**src/rtl/ysyx_22040931_lsu_ctrl.sv**
```systemverilog
// ---------------------------------------------------------------------------
// ysyx_22040931_lsu_ctrl
//
// Purpose:
//   Data-memory access controller directly downstream of the MEM stage.
//   It takes one load or store request from the pipeline and runs it as a
//   single transaction on a valid/ready data bus. Load data is returned
//   right-justified on mem_data, with the addressed byte at bit 0, so the MEM
//   stage can sign- or zero-extend it. stall_o holds the pipeline until the
//   access completes.
//
// Ports:
//   clk, rst        clock, synchronous active-high reset
//   mem_ena         access request from the MEM stage
//   mem_wr          1 = store, 0 = load
//   memop           access size: 00=B 01=H 10=W 11=D
//   mem_addr        byte address
//   mem_stor_data   store data, already placed in its byte lanes
//   mem_data        load data, right-justified
//   stall_o         freezes the upstream pipeline
//   misalign_o      one-cycle misaligned-access flag (optional feature)
//   req_*           bus request channel (valid/ready); address 8-byte aligned
//   resp_valid      read data / write acknowledge valid
//   resp_rdata      8-byte-aligned read data
//
// Optional feature:
//   Define YSYX_22040931_MISALIGN_CHK_EN to enable the alignment check.
//   A misaligned H/W/D access then skips the bus, clears mem_data and raises
//   misalign_o for the single DONE cycle. Without the macro no check is made,
//   misalign_o is tied low, and the strobe is truncated at lane 7.
// ---------------------------------------------------------------------------
module ysyx_22040931_lsu_ctrl #(
    parameter int ADDR_W = 64,
    parameter int DATA_W = 64
) (
    input  logic              clk,
    input  logic              rst,
    input  logic              mem_ena,
    input  logic              mem_wr,
    input  logic [1:0]        memop,
    input  logic [ADDR_W-1:0] mem_addr,
    input  logic [DATA_W-1:0] mem_stor_data,
    output logic [DATA_W-1:0] mem_data,
    output logic              stall_o,
    output logic              misalign_o,
    output logic              req_valid,
    input  logic              req_ready,
    output logic              req_wr,
    output logic [ADDR_W-1:0] req_addr,
    output logic [7:0]        req_wstrb,
    output logic [DATA_W-1:0] req_wdata,
    input  logic              resp_valid,
    input  logic [DATA_W-1:0] resp_rdata
);

    typedef enum logic [1:0] {
        IDLE = 2'd0,
        REQ  = 2'd1,
        WAIT = 2'd2,
        DONE = 2'd3
    } state_t;

    state_t            state_q;
    logic              req_valid_q;
    logic              req_wr_q;
    logic [ADDR_W-1:0] req_addr_q;
    logic [7:0]        req_wstrb_q;
    logic [DATA_W-1:0] req_wdata_q;
    logic [DATA_W-1:0] mem_data_q;
    // Byte offset inside the 8-byte word. This is kept separately because
    // req_addr has its low bits cleared.
    logic [2:0]        off_q;

    // Byte-lane strobe for the access. Lanes shifted past bit 7 are dropped.
    function automatic logic [7:0] lane_strobe(input logic [1:0] sz, input logic [2:0] off);
        logic [7:0] base;
        case (sz)
            2'b00:   base = 8'h01;
            2'b01:   base = 8'h03;
            2'b10:   base = 8'h0F;
            default: base = 8'hFF;
        endcase
        return base << off;
    endfunction

    // Right-justify the addressed byte of an aligned read word, zero-filled.
    function automatic logic [DATA_W-1:0] align_load(input logic [DATA_W-1:0] d, input logic [2:0] off);
        return d >> {off, 3'b000};
    endfunction

`ifdef YSYX_22040931_MISALIGN_CHK_EN
    logic misalign_q;

    function automatic logic is_misaligned(input logic [1:0] sz, input logic [2:0] off);
        case (sz)
            2'b01:   return off[0];
            2'b10:   return |off[1:0];
            2'b11:   return |off;
            default: return 1'b0;
        endcase
    endfunction
`endif

    always_ff @(posedge clk) begin
        if (rst) begin
            state_q     <= IDLE;
            req_valid_q <= 1'b0;
            req_wr_q    <= 1'b0;
            req_addr_q  <= '0;
            req_wstrb_q <= '0;
            req_wdata_q <= '0;
            mem_data_q  <= '0;
            off_q       <= '0;
`ifdef YSYX_22040931_MISALIGN_CHK_EN
            misalign_q  <= 1'b0;
`endif
        end else begin
            case (state_q)
                IDLE: begin
                    // resp_valid is deliberately ignored here. A stray
                    // response, for example one that arrives after a reset,
                    // must not disturb mem_data.
                    if (mem_ena) begin
                        req_wr_q    <= mem_wr;
                        req_addr_q  <= {mem_addr[ADDR_W-1:3], 3'b000};
                        req_wstrb_q <= lane_strobe(memop, mem_addr[2:0]);
                        req_wdata_q <= mem_stor_data;
                        off_q       <= mem_addr[2:0];
`ifdef YSYX_22040931_MISALIGN_CHK_EN
                        if (is_misaligned(memop, mem_addr[2:0])) begin
                            state_q    <= DONE;
                            mem_data_q <= '0;
                            misalign_q <= 1'b1;
                        end else begin
                            state_q     <= REQ;
                            req_valid_q <= 1'b1;
                        end
`else
                        state_q     <= REQ;
                        req_valid_q <= 1'b1;
`endif
                    end
                end
                REQ: begin
                    // The req_* fields come from registers, so they stay
                    // stable until the bus accepts the request.
                    if (req_ready) begin
                        state_q     <= WAIT;
                        req_valid_q <= 1'b0;
                    end
                end
                WAIT: begin
                    if (resp_valid) begin
                        state_q <= DONE;
                        if (!req_wr_q) begin
                            mem_data_q <= align_load(resp_rdata, off_q);
                        end
                    end
                end
                default: begin
                    // DONE: the pipeline advances this cycle. A new mem_ena
                    // is only taken once the controller is back in IDLE.
                    state_q <= IDLE;
`ifdef YSYX_22040931_MISALIGN_CHK_EN
                    misalign_q <= 1'b0;
`endif
                end
            endcase
        end
    end

    assign stall_o   = ((state_q == IDLE) && mem_ena) || (state_q == REQ) || (state_q == WAIT);
    assign req_valid = req_valid_q;
    assign req_wr    = req_wr_q;
    assign req_addr  = req_addr_q;
    assign req_wstrb = req_wstrb_q;
    assign req_wdata = req_wdata_q;
    assign mem_data  = mem_data_q;

`ifdef YSYX_22040931_MISALIGN_CHK_EN
    assign misalign_o = misalign_q;
`else
    assign misalign_o = 1'b0;
`endif

endmodule

```
**config.mk**
```make
export PLATFORM = ihp-sg13g2
export DESIGN_NAME = ysyx_22040931_lsu_ctrl
export DESIGN_NICKNAME = d
export VERILOG_FILES = /design/src/rtl/ysyx_22040931_lsu_ctrl.sv
export SDC_FILE = /design/constraint.sdc
export NUM_CORES = 1
export LEC_CHECK = 0
export ABC_AREA = 1
export BUFFER_PORTS_ARGS = -buffer_cell sg13g2_buf_2
export CORE_ASPECT_RATIO = 1.25
export CORE_MARGIN = 25
export CORE_UTILIZATION = 35
export DETAILED_ROUTE_END_ITERATION = 12
export GPL_TIMING_DRIVEN = 0
export PLACE_DENSITY = 0.57
export SKIP_LAST_GASP = 1
export SYNTH_ARGS = -nofsm -noshare
export SYNTH_HDL_FRONTEND = slang
export SYNTH_SLANG_ARGS = --single-unit
```
**constraint.sdc**
```tcl
create_clock -name clk -period 1.3 [get_ports clk]
set_clock_uncertainty 0.2 [all_clocks]
set_input_delay 0.13 -clock clk [delete_from_list [all_inputs] [get_ports clk]]
set_output_delay 0.13 -clock clk [all_outputs]
set_load 0.005 [all_outputs]
```
==> flow_summary_export.csv, run 1 <==
group,metric,value,unit
sta,drv_fanout,0,
grt,busiest_layer,"Metal2",
power,ir_worst_vdd,9.40,mV
sta,fin_ws,-0.0769,ns
grt,first_global_vias,12400,
floorplanning,die_h,308,um
sta,finalCritPeriodShare,106,%
clock_tree,cts_max_path_buffers,3,
synth,synthMuxAreaShare,0,%
synth,synth_area_per_cell,14.8,sq um
clock_tree,cts_buffers,31,
power,total_power,18300,uW
clock_tree,cts_tree,"built",
sta,hold_violations,2,
synth,synth_compound_area_share,21.3,%
floorplanning,rows,67,
synth,synth_xor_area_share,0,%
grt,metal4_usage,0.513,%
critical_path,r2r_start,"off_q[1]$_SDFFE_PP0P_",
critical_path,crit_family,"buffers and inverters",
worst_hold_path,whs_endpoint,"mem_data[18]$_SDFFE_PP0P_",
finish,final_nets,2403,
sta,worst_pin_slew,0.276,ns
run_status,outcome,"finished, violations left",
run_status,violations,"hold timing, setup timing",
routing,drc_errors,0,
grt,grt_use_total,11.1,%
finish,area_growth_syn_to_layout,72.7,%
power,leakagePower,1.55,uW
finish,diodes,0,
floorplanning,die_w,256,um
critical_path,worst-path-buf-inv,4,
grt,metal3_usage,18.0,%
clock_tree,worst_setup_hold_path_clk_slew,0.03,ns
placement,gp_congestion,0.599,
critical_path,critPathLaunchType,"flop",
floorplanning,die_area,78800,sq um
critical_path,r2r-end,"mem_data[21]$_SDFFE_PP0P_",
sta,setup_viol,43,
placement,port_buffers,396,
power,power_density,571,nW/um^2
grt,antenna_found_initial,0,
sta,max_freq,726,MHz
sta,rsz0062_at_grt,"yes",
critical_path,crit_path_frequent_cell,"buf_2",
synth,ys_types,23,
floorplanning,core,52000,sq um
synth,synth_comb_area_leader,"compound AO/OA/AOI/OAI gates",
routing,wire_per_inst,31.4,um
sta,slew_headroom,89.0,%
finish,drive_above_1_share,34.2,%
routing,drt_iter0_drc,803,
finish,final_common_cell,"buf_2",
synth,ys.warnings.count,1,
grt,grt_pass1_wl,97.0,mm
clock_tree,cts_root_buffer,"buf_8",
worst_hold_path,hold_path_class,"in -> reg",
routing,wl,69.3,mm
sta,tns,-1.20,ns
finish,layout_common_cells,"456 x buf_2, 204 x tiehi, 201 x dfrbpq_1, 199 x a21oi_1, 194 x dlygate4sd3_1",
sta,timing.hold.ws,-0.0155,ns
critical_path,crit_type,"reg -> reg",
floorplanning,taps,0,
critical_path,crit_path_end_kind,"flop",
routing,vias,12000,
floorplanning,ios,404,
sta,fin_crit,1.38,ns
critical_path,reg2regPathDepth,7,
clock_tree,htree_levels,2,
critical_path,slowest_stage,"dfrbpq_1",
sta,slew_violations,0,
critical_path,cp_slowest_stage_delay,0.20,ns
floorplanning,start_util,35.7,%
grt,grt_max_degree,9,
worst_hold_path,hold_start,"rst",
worst_hold_path,hold_depth,5,
routing,dr.pass1.iters,4,
finish,post-route-util,61.7,%
critical_path,required,1.28,ns
critical_path,crit_arrival,1.36,ns
synth,yosysSeqAreaShare,53.8,%
synth,synth-simple-area-share,14.6,%
routing,ant_nets,0,
placement,place_hpwl,54.2,mm
critical_path,reg2reg_slack,-0.08,ns
critical_path,worst-path-max-fanout,8,
synth,synthCells,1256,
synth,synth_seq_cells,204,
synth,syn_area,18600,sq um
job,max_cap_violations,0,
clock_tree,cts.sinks,204,
grt,gr-usage-metal2,26.8,%
critical_path,crit_chain,"buf_2 -> buf_2 -> buf_1 -> buf_4 -> a21oi_1 -> nor3_2 -> nor2_1",
grt,gr-total-overflow,0,
clock_tree,clock_latency,0.30,ns
routing,viasPerCell,5.44,
placement,place_ws,-0.717,ns
## synth_stat cells
cell	count	area, sq um
a21oi_1	246	2230
dfrbpq_1	204	9990
o21ai_1	172	1560
inv_1	162	882
nand2_1	133	965
nor2_1	116	842
buf_2	53	481
nor3_1	43	390
buf_1	35	254
nand3_1	29	263
nor2b_1	17	154
a22oi_1	16	174
buf_4	12	174
buf_8	3	70.8
nand2b_1	3	27.2
nor2_2	3	32.7
inv_2	2	14.5
nand4_1	2	21.8
and2_1	1	9.07
and3_1	1	12.7
inv_4	1	10.9
tiehi	1	7.26
tielo	1	7.26
## kinds of logic after synthesis
family | count (synthesis)
buf+inv | 268
flops | 204
compound gates | 434
other cells | 2
simple gates | 348
## registers in the layout, summed over array words and instances, names as in the netlist
signal and flops:
mem_data 64, req_wdata 64, req_addr 61, req_wstrb 8
off_q 3, state_q 2, req_valid 1, req_wr 1
## cell type report
class	instances	area, sq um
tie cells	208	1510
multi-input cells	782	7380
inverters	165	924
flip-flops and latches	204	10000
clock buffers	33	1390
fillers	2649	19900
plain buffers	97	1610
repair buffers	714	9260
clock inverters	1	10.9
## timing repair
action                                  in CTS  in global routing
gates cloned                                 0                  0
endpoints found under the setup margin     202                184
resized for setup                          268                171
hold endpoints to repair                   188                  2
setup buffers                               16                 17
pin swaps                                   28                 40
hold buffers                               191                  3
## per-layer routing
layer / routed length [um] / vias up / share of wire (%)
Metal2: 34700 / 5614 / 50
Metal4: 3160 / 2 / 4.6
Metal5: 1 / - / 0.0014
Metal3: 31400 / 411 / 45
Metal1: - / 5970 / -
## per-stage QoR
stage	cells	instance area [sq um]	hold slack [ns]
3_5_place_dp	1952	24300	0.0949
3_3_place_gp	1858	23700	0.0933
6_report	2204	32100	-0.0155
2_1_floorplan	1462	20100	0.0289
4_1_cts	2189	30500	-0.0304
5_1_grt	2204	32100	0.00944
## worst max path at each step
stage                       startpoint                          to  slack [ns]  depth (start not counted)
2_1_floorplan  state_q[1]$_SDFFE_PP0P_    mem_data[2]$_SDFFE_PP0P_        0.14                          8
3_3_place_gp     off_q[1]$_SDFFE_PP0P_   mem_data[27]$_SDFFE_PP0P_       -0.17                          6
3_5_place_dp   state_q[1]$_SDFFE_PP0P_  req_wdata[45]$_SDFFE_PP0P_       -0.72                          9
4_1_cts        state_q[1]$_SDFFE_PP0P_   mem_data[16]$_SDFFE_PP0P_       -0.06                         11
5_1_grt        state_q[1]$_SDFFE_PP0P_   mem_data[17]$_SDFFE_PP0P_       -0.12                         11
6_report         off_q[1]$_SDFFE_PP0P_   mem_data[21]$_SDFFE_PP0P_       -0.08                          7
## worst min-delay path, stage by stage
cell	delay, ns
buf_2	0.06
buf_2	0.14
a21oi_1	0.05
o21ai_1	0.04
nor2_1	0.03
## report_power, final
| group | switching, uW | internal, uW | total (uW) |
|---|---|---|---|
| Combinational | 1740 | 1900 | 3640 |
| Clock | 1900 | 3400 | 5300 |
| Sequential | 201 | 9180 | 9380 |
(Power assumes the default switching activity.)
==> run 2: changes to the inputs <==
- CELL_PAD_IN_SITES_DETAIL_PLACEMENT: default -> 1
- CELL_PAD_IN_SITES_GLOBAL_PLACEMENT: default -> 1
- PLACE_DENSITY: 0.57 -> 0.73
- SETUP_SLACK_MARGIN: default -> 0.1
==> run 2 against run 1 <==
  * Non-clock buffer count increased by 41
  * Sequential cell count unchanged
  * Setup slack got worse by 0.13 ns
  * The run ends with setup timing unresolved
  * Wire length increased by 32%
  * Largest power group unchanged
  * Global-route usage increased by 2.2 points
  * Die area unchanged
  * Sequential power increased by 0.5%
  * Count of clock-buffer cells in the layout unchanged
==> flow_summary_export.csv, run 2 (synthesis results as in run 1) <==
group,metric,value,unit
clock_tree,cts.sinks,204,
power,leakagePower,1.22,uW
finish,final_common_cell,"buf_2",
sta,fin_ws,-0.202,ns
clock_tree,clock_latency,0.32,ns
sta,slew_headroom,86.9,%
critical_path,worst-path-max-fanout,8,
grt,grt_use_total,13.3,%
clock_tree,htree_levels,2,
sta,finalCritPeriodShare,116,%
sta,max_freq,666,MHz
power,total_power,19400,uW
clock_tree,cts_max_path_buffers,3,
critical_path,crit_path_frequent_cell,"buf_16",
critical_path,crit_chain,"nor3_2 -> buf_2 -> buf_16 -> buf_16 -> buf_16 -> buf_16 -> buf_16 -> buf_16 -> o21ai_1 -> a21oi_1",
critical_path,required,1.27,ns
finish,diodes,0,
finish,final_nets,2444,
routing,routed.top_layer,"Metal5",
routing,wl_metal4,5.25,mm
floorplanning,start_util,35.7,%
critical_path,crit_type,"reg -> reg",
routing,wl_metal2,48.9,mm
run_status,violations,"setup timing",
grt,first_global_vias,13300,
power,power_density,570,nW/um^2
floorplanning,taps,0,
routing,ant_nets,0,
floorplanning,core,52000,sq um
critical_path,crit_arrival,1.47,ns
floorplanning,die_h,308,um
finish,drive_above_1_share,35.9,%
routing,dr_wl_metal3,37.4,mm
clock_tree,cts_root_buffer,"buf_8",
floorplanning,rows,67,
clock_tree,cts_tree,"built",
routing,drc_errors,0,
critical_path,critPathLaunchType,"flop",
grt,gr-total-overflow,0,
run_status,outcome,"finished, violations left",
sta,drv_fanout,0,
critical_path,crit_path_end_kind,"flop",
sta,hold_violations,0,
clock_tree,worst_setup_hold_path_clk_slew,0.03,ns
routing,wl,91.6,mm
worst_hold_path,hold_path_class,"in -> reg",
clock_tree,cts_buffers,31,
placement,gp_congestion,0.592,
sta,fin_crit,1.50,ns
routing,vias,13500,
floorplanning,die_area,78800,sq um
routing,drt_iter0_drc,1054,
power,ir_worst_vdd,12.8,mV
sta,slew_violations,0,
floorplanning,die_w,256,um
placement,place_ws,-0.743,ns
sta,worst_pin_slew,0.329,ns
routing,dr.pass1.iters,4,
grt,antenna_found_initial,0,
sta,rsz0062_at_grt,"yes",
sta,setup_viol,185,
finish,area_growth_syn_to_layout,83.3,%
placement,port_buffers,396,
grt,grt_pass1_wl,114,mm
critical_path,slowest_stage,"dfrbpq_2",
grt,grt_max_degree,9,
routing,viasPerCell,6.00,
routing,wire_per_inst,40.8,um
placement,place_hpwl,58.4,mm
job,max_cap_violations,0,
finish,layout_common_cells,"447 x buf_2, 204 x tiehi, 202 x dfrbpq_1, 197 x dlygate4sd3_1, 172 x o21ai_1",
floorplanning,ios,404,
critical_path,cp_slowest_stage_delay,0.19,ns
[run 2: worst paths after layout]
check / to / cells after the start / slack [ns] / from
max reg2reg: req_wdata[32]$_SDFFE_PP0P_ / 10 / -0.20 / state_q[0]$_SDFFE_PP0P_
min reg2reg: mem_data[33]$_SDFFE_PP0P_ / 2 / 0.10 / mem_data[33]$_SDFFE_PP0P_
min: mem_data[32]$_SDFFE_PP0P_ / 6 / 0.04 / resp_valid
max: req_wdata[32]$_SDFFE_PP0P_ / 10 / -0.20 / state_q[0]$_SDFFE_PP0P_
[run 2: timing repair]
item	4_1_cts	5_1_grt
hold buffers	197	0
gates resized for setup	360	204
setup endpoints to repair	203	199
pin swaps	59	54
setup buffers	32	30
endpoints found under the hold margin	186	0
[run 2: worst max-delay path: cells and delay by family, from the launching register on]
| kind | cells | cell delay, ns |
|---|---|---|
| buf+inv | 7 | 0.61 |
| compound gates | 2 | 0.24 |
| simple gates | 1 | 0.12 |
| flops | 1 | 0.19 |
[run 2: through the flow]
stage                     TNS (ns)  instances  instance area [sq um]  utilization [%]  hold WS [ns]
after floorplan                  0       1462                  20100                -        0.0289
after global placement       -8.09       1858                  23700             45.5        0.0928
after detailed placement   -103.52       1952                  24300             46.8        0.0963
after CTS                    -5.67       2215                  31600             60.7       0.00740
after global routing        -27.66       2245                  34100             65.5        0.0170
final                       -15.51       2245                  34100             65.5        0.0413
[run 2: where the power goes]
group / switching [uW] / internal, uW
sequential: 254 / 9180
combinational: 2140 / 2380
clock: 2050 / 3400
[run 2: layer usage]
layer   track usage [%]  up-vias
Metal1                -     6048
Metal2             33.4     6805
Metal3             19.8      603
Metal4             1.47        6
Metal5                0        -
[run 2: area by class of cell]
| class | count | area [sq um] |
|---|---|---|
| fillers | 3307 | 18000 |
| repair buffers | 749 | 10400 |
| flip-flops and latches | 204 | 10000 |
| multi-input cells | 782 | 7570 |
| plain buffers | 103 | 2220 |
| tie cells | 208 | 1510 |
| clock buffers | 33 | 1390 |
| inverters | 165 | 931 |
| clock inverters | 1 | 10.9 |
